===== src/rtl/data_sync_pkg.sv =====
// Shared definitions for the data synchronizer: state encodings, default width, counter sizing.
package data_sync_pkg;

    typedef enum logic [2:0] {
        ST_IDLE    = 3'd0,
        ST_SETUP   = 3'd1,
        ST_HOLD    = 3'd2,
        ST_GAP     = 3'd3,
        ST_REQ     = 3'd4,
        ST_RELEASE = 3'd5
    } state_t;

    localparam int DEFAULT_DATA_WIDTH = 8;

    function automatic int cnt_width(input int hold_cycles, input int gap_cycles);
        int max_cycles;
        max_cycles = (hold_cycles > gap_cycles) ? hold_cycles : gap_cycles;
        return $clog2(max_cycles + 1);
    endfunction

endpackage


===== src/rtl/bit_sync.sv =====
// Multi-flop synchronizer for a single asynchronous bit; resets to 0.
module bit_sync #(
    parameter int NUM_STAGES = 2
) (
    input  logic clk,
    input  logic rst,
    input  logic d,
    output logic q
);

    logic [NUM_STAGES-1:0] chain;

    always_ff @(posedge clk or posedge rst) begin
        if (rst) begin
            chain <= '0;
        end else begin
            chain <= (chain << 1) | NUM_STAGES'(d);
        end
    end

    assign q = chain[NUM_STAGES-1];

endmodule


===== src/rtl/data_sync_tx.sv =====
// Source-domain launcher: holds unsync_bus stable and toggles a registered bus_enable per word.
// Define DATA_SYNC_TX_ACK_EN for a closed-loop 4-phase handshake on dest_ack instead of fixed timing.
module data_sync_tx
    import data_sync_pkg::*;
#(
    parameter int DATA_WIDTH  = DEFAULT_DATA_WIDTH,
    parameter int HOLD_CYCLES = 6,
    parameter int GAP_CYCLES  = 2,
    parameter int NUM_STAGES  = 2
) (
    input  logic                  src_clk,
    input  logic                  src_rst,
    input  logic [DATA_WIDTH-1:0] in_data,
    input  logic                  in_valid,
    output logic                  in_ready,
    output logic [DATA_WIDTH-1:0] unsync_bus,
    output logic                  bus_enable,
    output logic                  busy,
`ifdef DATA_SYNC_TX_ACK_EN
    input  logic                  dest_ack,
`endif
    output logic [2:0]            debug_state
);

    // Handshake: a word is taken on a rising edge where in_valid && in_ready; in_ready is high only in IDLE.
    localparam int CW = cnt_width(HOLD_CYCLES, GAP_CYCLES);
    localparam logic [CW-1:0] HOLD_LOAD = CW'(HOLD_CYCLES);
    localparam logic [CW-1:0] GAP_LOAD  = CW'(GAP_CYCLES);

    // The receiver must see enable through its sync chain before it can drop.
    if (HOLD_CYCLES < NUM_STAGES + 2 || GAP_CYCLES < 1 || NUM_STAGES < 1) begin : g_bad_params
        $error("data_sync_tx: invalid HOLD_CYCLES/GAP_CYCLES/NUM_STAGES");
    end

    state_t        state, state_next;
    logic [CW-1:0] cnt, cnt_next;
    logic          accept;

`ifdef DATA_SYNC_TX_ACK_EN
    logic ack_s;
    logic armed;

    bit_sync #(.NUM_STAGES(NUM_STAGES)) u_ack_sync (
        .clk (src_clk),
        .rst (src_rst),
        .d   (dest_ack),
        .q   (ack_s)
    );

    // A stale-high ack must fall before its rising edge can complete the request.
    always_ff @(posedge src_clk or posedge src_rst) begin
        if (src_rst) begin
            armed <= 1'b0;
        end else if (state == ST_SETUP) begin
            armed <= ~ack_s;
        end else if (state == ST_REQ && !ack_s) begin
            armed <= 1'b1;
        end
    end
`endif

    always_ff @(posedge src_clk or posedge src_rst) begin
        if (src_rst) begin
            state      <= ST_IDLE;
            cnt        <= '0;
            unsync_bus <= '0;
            bus_enable <= 1'b0;
        end else begin
            state      <= state_next;
            cnt        <= cnt_next;
            bus_enable <= (state_next == ST_HOLD) || (state_next == ST_REQ);
            if (accept) begin
                unsync_bus <= in_data;
            end
        end
    end

    always_comb begin
        state_next = state;
        cnt_next   = cnt;
        unique case (state)
            ST_IDLE: begin
                if (in_valid) begin
                    state_next = ST_SETUP;
                end
            end
`ifdef DATA_SYNC_TX_ACK_EN
            ST_SETUP: state_next = ST_REQ;
            ST_REQ: begin
                if (ack_s && armed) begin
                    state_next = ST_RELEASE;
                end
            end
            ST_RELEASE: begin
                if (!ack_s) begin
                    state_next = ST_IDLE;
                end
            end
`else
            ST_SETUP: begin
                state_next = ST_HOLD;
                cnt_next   = HOLD_LOAD;
            end
            ST_HOLD: begin
                if (cnt == CW'(1)) begin
                    state_next = ST_GAP;
                    cnt_next   = GAP_LOAD;
                end else begin
                    cnt_next = cnt - CW'(1);
                end
            end
            ST_GAP: begin
                if (cnt == CW'(1)) begin
                    state_next = ST_IDLE;
                    cnt_next   = '0;
                end else begin
                    cnt_next = cnt - CW'(1);
                end
            end
`endif
            default: begin
                state_next = ST_IDLE;
                cnt_next   = '0;
            end
        endcase
    end

    always_comb begin
        in_ready    = (state == ST_IDLE);
        busy        = ~in_ready;
        accept      = in_ready && in_valid;
        debug_state = state;
    end

endmodule


===== config.mk =====
export PLATFORM = ihp-sg13g2
export DESIGN_NAME = data_sync_tx
export DESIGN_NICKNAME = d
export VERILOG_FILES = /design/src/rtl/data_sync_pkg.sv /design/src/rtl/bit_sync.sv /design/src/rtl/data_sync_tx.sv
export SDC_FILE = /design/constraint.sdc
export NUM_CORES = 1
export LEC_CHECK = 0
export ABC_AREA = 1
export BUFFER_PORTS_ARGS = -buffer_cell sg13g2_buf_1
export CORE_MARGIN = 25
export CORE_UTILIZATION = 28
export CTS_BUF_LIST = sg13g2_buf_4
export CTS_CLUSTER_SIZE = 6
export DETAILED_ROUTE_END_ITERATION = 6
export PLACE_DENSITY_LB_ADDON = 0.05
export SLEW_MARGIN = 20
export SYNTH_ARGS = -nofsm -noshare
export SYNTH_HDL_FRONTEND = slang
export SYNTH_SLANG_ARGS = --single-unit
export TNS_END_PERCENT = 1

===== constraint.sdc =====
create_clock -name src_clk -period 0.9 [get_ports src_clk]
set_clock_uncertainty 0.2 [all_clocks]
set_input_delay 0.09 -clock src_clk [delete_from_list [all_inputs] [get_ports src_clk]]
set_output_delay 0.09 -clock src_clk [all_outputs]
set_load 0.005 [all_outputs]

Yosys cells after proc, flatten, opt, wreduce, memory -nomap -nowiden:

Cells that the tools add are included.

* flip-flop bits (word level): 15
* input bits: 11
* output and inout bits: 14
* logic and storage cells: 22

* add/subtract/negate cells: 1
* equal/unequal tests: 6
* multiplexer cells: 7
* bitwise operators: 1
* reduce and logical (&&, ||, !) cells: 3

Operators with widths (count)
* $pmux W3 S4: 2
* $mux W3: 5
* $eq A3 B2 Y1 const B: 3
* $eq A3 B1 Y1 const B: 2
* $eq A3 B3 Y1 const B: 1
* $logic_not A3 Y1: 1
* $sub A3 B1 Y3 const B: 1
* $logic_and A1 B1 Y1: 1
* $logic_or A1 B1 Y1: 1
* $not A1 Y1: 1

Depth between registers and ports, before layout:

Gate-level depths: netlist of run 1.

* word-level depth: 5
* depth in mapped cells: 5
* gate-level depth less buffers: 5

Least setup slack after synthesis of run 1:

OpenSTA, ideal clock, no wires.

* kind: flip-flop to flip-flop
* start point: reg state[1] (netlist: debug_state[1])
* end point: reg unsync_bus[0]
* library setup time: 118 ps
* arrival: 577 ps
* data required time: 582 ps
* setup slack: 5 ps
* stages on the path, launching flop included: 5
* path buffers: 1
* period minus slack after synthesis: 895 ps
* path through: dfrbpq_1 > nor2_2 > nand2_2 > buf_8 > mux2_1

* longest elaborated chain between the ends: 2

Ends and longest elaborated chain
* from (decl): RTL line data_sync_tx.sv:35 `state_t state, state_next;`
* from (signal assigned): RTL line data_sync_tx.sv:69 `state <= state_next;`
* $logic_not A3 Y1: RTL line data_sync_tx.sv:129 `in_ready = (state == ST_IDLE);`
* via in_ready: RTL line data_sync_tx.sv:15 `output logic in_ready,`
* $logic_and A1 B1 Y1: RTL line data_sync_tx.sv:131 `accept = in_ready && in_valid;`
* to (signal assigned): RTL line data_sync_tx.sv:73 `unsync_bus <= in_data;`
* to (decl): RTL line data_sync_tx.sv:16 `output logic [DATA_WIDTH-1:0] unsync_bus,`

The timed path passes the listed nets, and every way through them passes these cells.
A chain may end at the register's enable or synchronous reset.

Worst setup path in the final report of run 1:

* start point: reg state[1] (netlist: debug_state[1])
* end point: out busy

* longest elaborated chain between the ends: 2

Ends and longest elaborated chain
* $logic_not A3 Y1: RTL line data_sync_tx.sv:129
* $not A1 Y1 (no source line)
* to (decl): RTL line data_sync_tx.sv:18 `output logic busy,`

No other way between the ends.

==> impl_metrics.py, run 1 <==
metrics = {
    "worst_hold_path": {
        "min_path_type": "in -> reg",
        "hp-start": "in_valid",
        "whs_path_depth": 3,
        "whs_endpoint": "debug_state[0]",
    },
    "sta": {
        "period_share": 1.03,
        "hold_viol": 2,
        "final.setup.tns_ps": -137,
        "period_needed_ps": 929,
        "maxSlewHeadroom": 0.944,
        "drv_fanout": 0,
        "holdWs_ps": -45.4,
        "max_freq_mhz": 1080,
        "slew_violations": 0,
        "tightest_slew_ps": 141,
        "rsz0062_at_grt": "true",
        "finalSetupViolations": 10,
        "worst_slack_ps": -28.6,
    },
    "die": {
        "n_tap_cell": 0,
        "start_util": 0.293,
        "fp.dieW_um": 113,
        "die_height_um": 113,
        "core_sq_um": 3740,
        "io_pins": 25,
        "num_rows": 16,
        "die-area_sq_um": 12700,
    },
    "layout": {
        "syn_to_final_growth_pct": 48.0,
        "fin_nets": 113,
        "final_cells": 100,
        "diodes": 0,
        "drive_gt1_frac": 0.230,
    },
    "setup_path": {
        "startpoint_type": "flop",
        "cp_num_buf_inv": 3,
        "arrival_ps": 640,
        "r2r-start": "debug_state[1]",
        "cp_slowest_cell": "dfrbpq_2",
        "slowest_delay_ps": 190,
        "cp-end-kind": "output pin",
        "critPathKind": "reg -> out",
        "crit_path_frequent_cell": "buf_8",
        "crit_path_start": "debug_state[1]",
        "r2r_cells": 4,
        "crit_required_ps": 610,
        "r2r-end": "unsync_bus[7]",
        "r2r_slack_ps": -20,
        "critPathMaxFanout": 3,
        "path_cells": "nor2_2, buf_8, inv_8, buf_8",
        "path_delay_family": "flip-flops",
    },
    "yosys": {
        "synth_warnings": 1,
        "ys_seq_elements": 14,
        "synth_cell_types": 15,
        "synth_area_leader_cell": "dfrbpq_1",
        "syn_area_per_cell_sq_um": 20.3,
        "synth.most_common_cell": "dfrbpq_1",
        "synth_seq_area_share": 0.626,
        "netlist_top_cells_area": "dfrbpq_1, mux2_1, nand2_1, inv_1, nor2_1",
        "synth_commonest_cells": "dfrbpq_1, mux2_1, inv_1, nand2_1, nor2_1",
        "synthCells": 54,
        "syn_nets": 65,
        "synthFlopType": "dfrbpq_1",
        "netlist_area_sq_um": 1100,
        "netlist.area_leader.share": 0.626,
    },
    "routing": {
        "wire_per_inst_um": 22.8,
        "viasPerCell": 5.00,
        "wl_metal2_mm": 1.06,
        "route.vias.total": 500,
        "dr.pass1.iters": 4,
        "drcViolationCount": 0,
        "wl_metal3_mm": 1.18,
        "wl_metal4_um": 40,
        "drt_iter0_drc": 38,
        "wirelength_mm": 2.28,
        "ant_nets": 0,
    },
    "power": {
        "p_leak_uw": 0.141,
        "max-vdd-ir-drop_v": 0.00521,
        "p_per_area_nw_per_um2": 1530,
    },
    "global_routing": {
        "gr-total-overflow": 0,
        "grt_pass1_wl_mm": 3.51,
        "grt.total_usage": 0.0262,
        "antenna_found_initial": 0,
        "grt_pass1_vias": 559,
        "grt_max_degree": 9,
    },
    "cts": {
        "cts.sinks": 14,
        "cts_max_level": 1,
        "ctsLongestPathBuffers": 2,
        "clkTransAtPathRegs_ps": 50,
        "clk_latency_ps": 170,
        "cts_tree": "built",
        "clock_tree.root_cell": "buf_4",
        "ctsHoldBuffers": 8,
        "cts_buffers": 3,
    },
    "status": {
        "failed_checks": "negative hold slack, negative setup slack",
        "outcome": "finished, violations left",
    },
    "placement": {
        "io_buffers": 23,
        "globalplace.congestion": 0.539,
        "dp_hpwl_mm": 1.86,
        "dp_cells": 86,
    },
    "job": {
        "drv_cap": 0,
    },
}
-- placed cells by master, fill, tap and decap left out, drive strengths merged --
master | netlist | layout
buf | 2 | 40
dfrbpq | 14 | 14
mux2 | 8 | 8
dlygate4sd3 | 0 | 8
inv | 7 | 7
nand2 | 7 | 7
nor2 | 6 | 6
a21oi | 3 | 3
nand3 | 2 | 2
nor3 | 2 | 2
o21ai | 1 | 1
xnor2 | 1 | 1
tielo | 1 | 1
-- state kept, by name, indices dropped and copies added (netlist names) --
signal       flops
cnt              3
bus_enable       1
unsync_bus       8
debug_state      2
-- per-layer routing --
metal,share of wire,vias to the layer above,global-route usage
Metal5,0,-,0
Metal4,0.018,0,0
Metal3,0.52,9,0.0474
Metal2,0.47,216,0.0584
Metal1,-,275,-
-- layout make-up --
| cell class | instances | area, sq um |
|---|---|---|
| multi-input cells | 30 | 356 |
| fillers | 245 | 2120 |
| tie cells | 1 | 7.26 |
| inverters | 7 | 50.8 |
| clock buffers | 3 | 43.5 |
| repair buffers | 45 | 475 |
| flip-flops and latches | 14 | 689 |
-- kinds of logic (layout without fill, tap and decap cells) --
kind of cell              count (synthesis)  in the layout  share of synthesized area
buffers and inverters                     9             55                     0.0629
AOI/OAI and AO/OA                         4              4                     0.0331
muxes                                     8              8                      0.132
DFF                                      14             14                      0.626
other                                     1              1                    0.00662
xor gates and xnor gates                  1              1                     0.0132
and+or+nand+nor                          17             17                      0.126
-- worst reg2reg max path, stage delays in order (launching register included) --
cell and delay, ps:
dfrbpq_2 190, nor2_2 90, nand2_2 80, buf_8 100, mux2_1 130
-- power by group --
group	internal, uW	switching, uW	total (uW)
clock network	123	119	242
registers	1270	85.8	1360
logic	496	390	886
total	1890	595	2490
-- worst max-delay path by stage --
stage / end / slack (ps) / depth (start not counted)
after floorplan: unsync_bus[0] / 5 / 4
after global placement: bus_enable / -20 / 5
after detailed placement: bus_enable / -10 / 5
after CTS: busy / -40 / 4
after global routing: busy / -70 / 4
final: busy / -30 / 4
-- through the flow --
| stage | cell area, sq um | utilization | worst slack [ps] | total power, uW |
|---|---|---|---|---|
| global route | 1620 | 0.433 | -72.2 | 2660 |
| CTS | 1560 | 0.416 | -40.8 | 2400 |
| detailed placement | 1350 | 0.360 | -13.6 | 2080 |
| finish | 1620 | 0.433 | -28.6 | 2490 |
| floorplan | 1100 | - | 4.71 | 1750 |
| global placement | 1350 | 0.360 | -24.6 | 2090 |
-- what timing repair did --
action                                  in CTS  in global routing
pin swaps                                    1                  3
resized for setup                            7                 11
endpoints found under the setup margin      12                 17
setup buffers                                3                  0
gates cloned                                 0                  0
endpoints found under the hold margin       10                  2
No activity file was read; power rests on OpenSTA's default activity.
==> run 2: changes to the inputs <==
--- a/config.mk
+++ b/config.mk
@@ -12,6 +12,7 @@
 export CTS_BUF_LIST = sg13g2_buf_4
 export CTS_CLUSTER_SIZE = 6
 export DETAILED_ROUTE_END_ITERATION = 6
+export HOLD_SLACK_MARGIN = 0.05
 export PLACE_DENSITY_LB_ADDON = 0.05
 export SLEW_MARGIN = 20
 export SYNTH_ARGS = -nofsm -noshare
==> impl_metrics.py, run 2 (synthesis gave the netlist of run 1 again) <==
metrics = {
    "global_routing": {
        "gr-total-overflow": 0,
        "antenna_found_initial": 0,
        "grt_pass1_vias": 571,
        "grt.total_usage": 0.0273,
        "grt_pass1_wl_mm": 3.64,
        "grt_max_degree": 9,
    },
    "layout": {
        "fin_nets": 116,
        "final_util": 0.446,
        "final_cells": 103,
        "syn_to_final_growth_pct": 52.5,
        "diodes": 0,
        "drive_gt1_frac": 0.223,
        "layout_common_cells": "buf_1, dfrbpq_1, dlygate4sd3_1, mux2_1",
        "final_common_cell": "buf_1",
        "largest_reg_flops": 8,
        "nFillCells": 240,
        "top_register": "unsync_bus",
    },
    "cts": {
        "clk_latency_ps": 170,
        "cts_tree": "built",
        "ctsHoldBuffers": 11,
        "cts_max_level": 1,
        "cts.sinks": 14,
        "ctsLongestPathBuffers": 2,
        "clkTransAtPathRegs_ps": 50,
        "clock_tree.root_cell": "buf_4",
        "cts_buffers": 3,
    },
    "die": {
        "die-area_sq_um": 12700,
        "num_rows": 16,
        "start_util": 0.293,
        "die_height_um": 113,
        "io_pins": 25,
        "core_sq_um": 3740,
        "n_tap_cell": 0,
        "fp.dieW_um": 113,
    },
    "setup_path": {
        "crit_path_frequent_cell": "buf_8",
        "r2r_slack_ps": -20,
        "path_cells": "nor2_2, buf_8, inv_8, buf_8",
        "slowest_delay_ps": 190,
        "cp_slowest_cell": "dfrbpq_2",
        "crit_required_ps": 610,
        "critPathKind": "reg -> out",
        "cp-end-kind": "output pin",
        "r2r-end": "unsync_bus[7]",
        "arrival_ps": 640,
        "r2r_cells": 4,
        "r2r-start": "debug_state[1]",
        "critPathMaxFanout": 3,
        "startpoint_type": "flop",
    },
    "routing": {
        "ant_nets": 0,
        "drcViolationCount": 0,
        "wire_per_inst_um": 23.2,
        "wl_metal4_um": 40,
        "viasPerCell": 4.99,
        "wl_metal3_mm": 1.21,
        "drt_iter0_drc": 30,
        "route.vias.total": 514,
        "wirelength_mm": 2.39,
        "wl_metal2_mm": 1.15,
        "dr.pass1.iters": 4,
    },
    "placement": {
        "dp_cells": 86,
        "io_buffers": 23,
        "globalplace.congestion": 0.539,
        "dp_hpwl_mm": 1.86,
        "place_ws_ps": -13.6,
    },
    "sta": {
        "maxSlewHeadroom": 0.944,
        "period_share": 1.03,
        "slew_violations": 0,
        "worst_slack_ps": -28.6,
        "tightest_slew_ps": 141,
        "hold_viol": 2,
        "finalSetupViolations": 10,
        "holdWs_ps": -45.4,
        "rsz0062_at_grt": "true",
        "final.setup.tns_ps": -139,
        "max_freq_mhz": 1080,
        "drv_fanout": 0,
        "period_needed_ps": 929,
    },
    "status": {
        "outcome": "finished, violations left",
        "failed_checks": "negative hold slack, negative setup slack",
    },
    "power": {
        "max-vdd-ir-drop_v": 0.00521,
        "p_leak_uw": 0.139,
        "p_per_area_nw_per_um2": 1500,
    },
    "worst_hold_path": {
        "whs_endpoint": "debug_state[0]",
        "min_path_type": "in -> reg",
        "hp-start": "in_valid",
        "whs_path_depth": 3,
    },
    "job": {
        "drv_cap": 0,
    },
}
-- run 2: cell types whose count changed in the layout (fill, tap and decap cells not counted), sizes merged --
cell,delta
dlygate4sd3,+3
-- run 2: per-stage QoR --
stage	area [sq um]	total power (uW)
after floorplan	1100	1750
after global placement	1350	2090
after detailed placement	1350	2080
after CTS	1610	2410
after global routing	1670	2670
final	1670	2500
-- run 2: cell type report --
type / count / area, sq um / share of cell area
multi-input cells: 30 / 356 / 0.213
clock buffers: 3 / 43.5 / 0.0261
repair buffers: 48 / 524 / 0.314
inverters: 7 / 50.8 / 0.0304
flip-flops and latches: 14 / 689 / 0.413
tie cells: 1 / 7.26 / 0.00434
-- run 2: timing repair --
| item | 4_1_cts | 5_1_grt |
|---|---|---|
| hold endpoints to repair | 13 | 2 |
| resized for setup | 7 | 11 |
| pin swaps | 1 | 3 |
| setup buffers | 3 | 0 |
| setup endpoints to repair | 12 | 17 |
-- run 2: layer usage --
| layer | vias to the layer above | share of wire | global-route usage |
|---|---|---|---|
| Metal3 | 9 | 0.50 | 0.0482 |
| Metal5 | - | 0 | 0 |
| Metal4 | 0 | 0.017 | 0 |
| Metal2 | 225 | 0.48 | 0.0622 |
| Metal1 | 280 | - | - |
-- run 2: worst max-delay path, delay by kind of cell (launching register included) --
family | cells | cell delay [ps]
DFF | 1 | 190
buffers and inverters | 3 | 180
and+or+nand+nor | 1 | 90
-- run 2: how the worst max path moves through the flow --
stage                         from             to
global route        debug_state[1]           busy
CTS                 debug_state[0]           busy
global placement    debug_state[1]     bus_enable
finish              debug_state[1]           busy
detailed placement  debug_state[1]     bus_enable
floorplan           debug_state[1]  unsync_bus[0]
-- run 2: report_power, final --
part	switching [uW]	total, uW	internal (uW)
clock network	121	244	123
registers	86.9	1360	1270
logic	393	896	503
==> run 3: changes to the inputs <==
--- a/config.mk
+++ b/config.mk
@@ -6,14 +6,15 @@
 export NUM_CORES = 1
 export LEC_CHECK = 0
 export ABC_AREA = 1
-export BUFFER_PORTS_ARGS = -buffer_cell sg13g2_buf_1
 export CORE_MARGIN = 25
 export CORE_UTILIZATION = 28
 export CTS_BUF_LIST = sg13g2_buf_4
 export CTS_CLUSTER_SIZE = 6
 export DETAILED_ROUTE_END_ITERATION = 6
+export DONT_BUFFER_PORTS = 1
 export HOLD_SLACK_MARGIN = 0.05
 export PLACE_DENSITY_LB_ADDON = 0.05
+export REMOVE_ABC_BUFFERS = 1
 export SLEW_MARGIN = 20
 export SYNTH_ARGS = -nofsm -noshare
 export SYNTH_HDL_FRONTEND = slang
==> impl_metrics.py, run 3 (synthesis gave the netlist of run 1 again) <==
metrics = {
    "worst_hold_path": {
        "whs_path_depth": 3,
        "hp-start": "in_valid",
        "whs_endpoint": "bus_enable",
        "min_path_type": "in -> reg",
    },
    "layout": {
        "drive_gt1_frac": 0.316,
        "syn_to_final_growth_pct": 28.8,
        "layout_common_cells": "dfrbpq_1, mux2_1, dlygate4sd3_1, buf_1",
        "largest_reg_flops": 8,
        "diodes": 0,
        "top_register": "unsync_bus",
        "final_common_cell": "dfrbpq_1",
        "final_util": 0.377,
        "nFillCells": 239,
        "fin_nets": 89,
    },
    "routing": {
        "viasPerCell": 5.46,
        "ant_nets": 0,
        "dr.pass1.iters": 3,
        "route.vias.total": 415,
        "wirelength_mm": 2.38,
        "wire_per_inst_um": 31.3,
        "drt_iter0_drc": 53,
        "drcViolationCount": 0,
    },
    "cts": {
        "clock_tree.root_cell": "buf_4",
        "cts_max_level": 1,
        "cts_buffers": 3,
        "cts_tree": "built",
        "clkTransAtPathRegs_ps": 50,
        "ctsLongestPathBuffers": 2,
        "cts.sinks": 14,
        "ctsHoldBuffers": 8,
        "clk_latency_ps": 170,
    },
    "global_routing": {
        "antenna_found_initial": 0,
        "grt_pass1_vias": 475,
        "grt_max_degree": 9,
        "gr-total-overflow": 0,
        "grt_pass1_wl_mm": 3.60,
        "grt.total_usage": 0.0281,
    },
    "setup_path": {
        "r2r-start": "debug_state[1]",
        "r2r_cells": 4,
        "crit_required_ps": 750,
        "r2r_slack_ps": -40,
        "critPathKind": "reg -> reg",
        "startpoint_type": "flop",
        "critPathMaxFanout": 4,
        "cp-end-kind": "flop",
        "r2r-end": "unsync_bus[6]",
        "arrival_ps": 800,
    },
    "status": {
        "failed_checks": "negative hold slack, negative setup slack",
        "outcome": "finished, violations left",
    },
    "sta": {
        "hold_viol": 2,
        "drv_fanout": 0,
        "period_needed_ps": 943,
        "rsz0062_at_grt": "true",
        "tightest_slew_ps": 219,
        "holdWs_ps": -107,
        "finalSetupViolations": 9,
        "worst_slack_ps": -42.9,
        "period_share": 1.05,
        "maxSlewHeadroom": 0.913,
        "slew_violations": 0,
        "max_freq_mhz": 1060,
    },
    "placement": {
        "dp_hpwl_mm": 1.99,
        "globalplace.congestion": 0.518,
        "io_buffers": 0,
    },
    "power": {
        "p_per_area_nw_per_um2": 1640,
        "p_leak_uw": 0.154,
        "max-vdd-ir-drop_v": 0.00514,
    },
    "die": {
        "die-area_sq_um": 12700,
        "n_tap_cell": 0,
        "num_rows": 16,
        "fp.dieW_um": 113,
        "die_height_um": 113,
        "core_sq_um": 3740,
        "io_pins": 25,
        "start_util": 0.293,
    },
    "job": {
        "drv_cap": 0,
    },
}
[run 3: cell count changes in the layout (fill, tap and decap cells not counted), sizes merged]
cell         previous run  this run
dlygate4sd3            11         8
buf                    40        16
[run 3: area by class of cell]
class	instances	area, sq um	share of cell area
clock buffer	3	43.5	0.0308
inverter	7	41.7	0.0296
multi-input combinational	30	363	0.257
sequential	14	693	0.491
tie	1	7.26	0.00514
timing repair buffer	21	263	0.186
[run 3: how the worst max path moves through the flow]
stage / startpoint / to / slack [ps] / cells past startpoint
after floorplan: debug_state[1] / unsync_bus[0] / -40 / 3
after global placement: debug_state[1] / debug_state[0] / -6 / 5
after detailed placement: cnt[0] / cnt[1] / -30 / 4
after CTS: debug_state[0] / unsync_bus[6] / -40 / 4
after global routing: debug_state[1] / busy / -100 / 3
final: debug_state[1] / unsync_bus[6] / -40 / 4
[run 3: critical path, cell delays in order (launching register included)]
cell,delay (ps)
dfrbpq_2,200
nor2_2,100
nand2_2,80
buf_4,100
mux2_1,130
[run 3: report_power, final]
group	switching [uW]	internal (uW)	total [uW]
Clock	116	123	239
Combinational	296	335	630
Sequential	161	1280	1440
[run 3: per-stage QoR]
stage          instances  worst slack (ps)  total power, uW  instance area [sq um]  TNS [ps]
5_1_grt               76             -97.6             2480                   1410     -1010
4_1_cts               75             -38.9             2260                   1370      -304
3_5_place_dp          61             -27.3             1960                   1160      -190
6_report              76             -42.9             2310                   1410      -326
3_3_place_gp          61             -6.05             1940                   1160     -6.05
2_1_floorplan         52             -40.0             1720                   1070      -320
[run 3: what timing repair did]
item,in CTS,in global routing
gates cloned,0,0
gates resized for setup,3,12
hold endpoints to repair,16,10
setup buffers,3,2
pin swaps,2,5
setup endpoints to repair,13,16
[run 3: metal layers]
metal	vias to the layer above	part of all wire	routed length, um	track usage
Metal1	228	-	-	-
Metal4	0	0	0	0
Metal5	-	0	0	0
Metal2	187	0.61	1450	0.0751
Metal3	0	0.39	926	0.0413
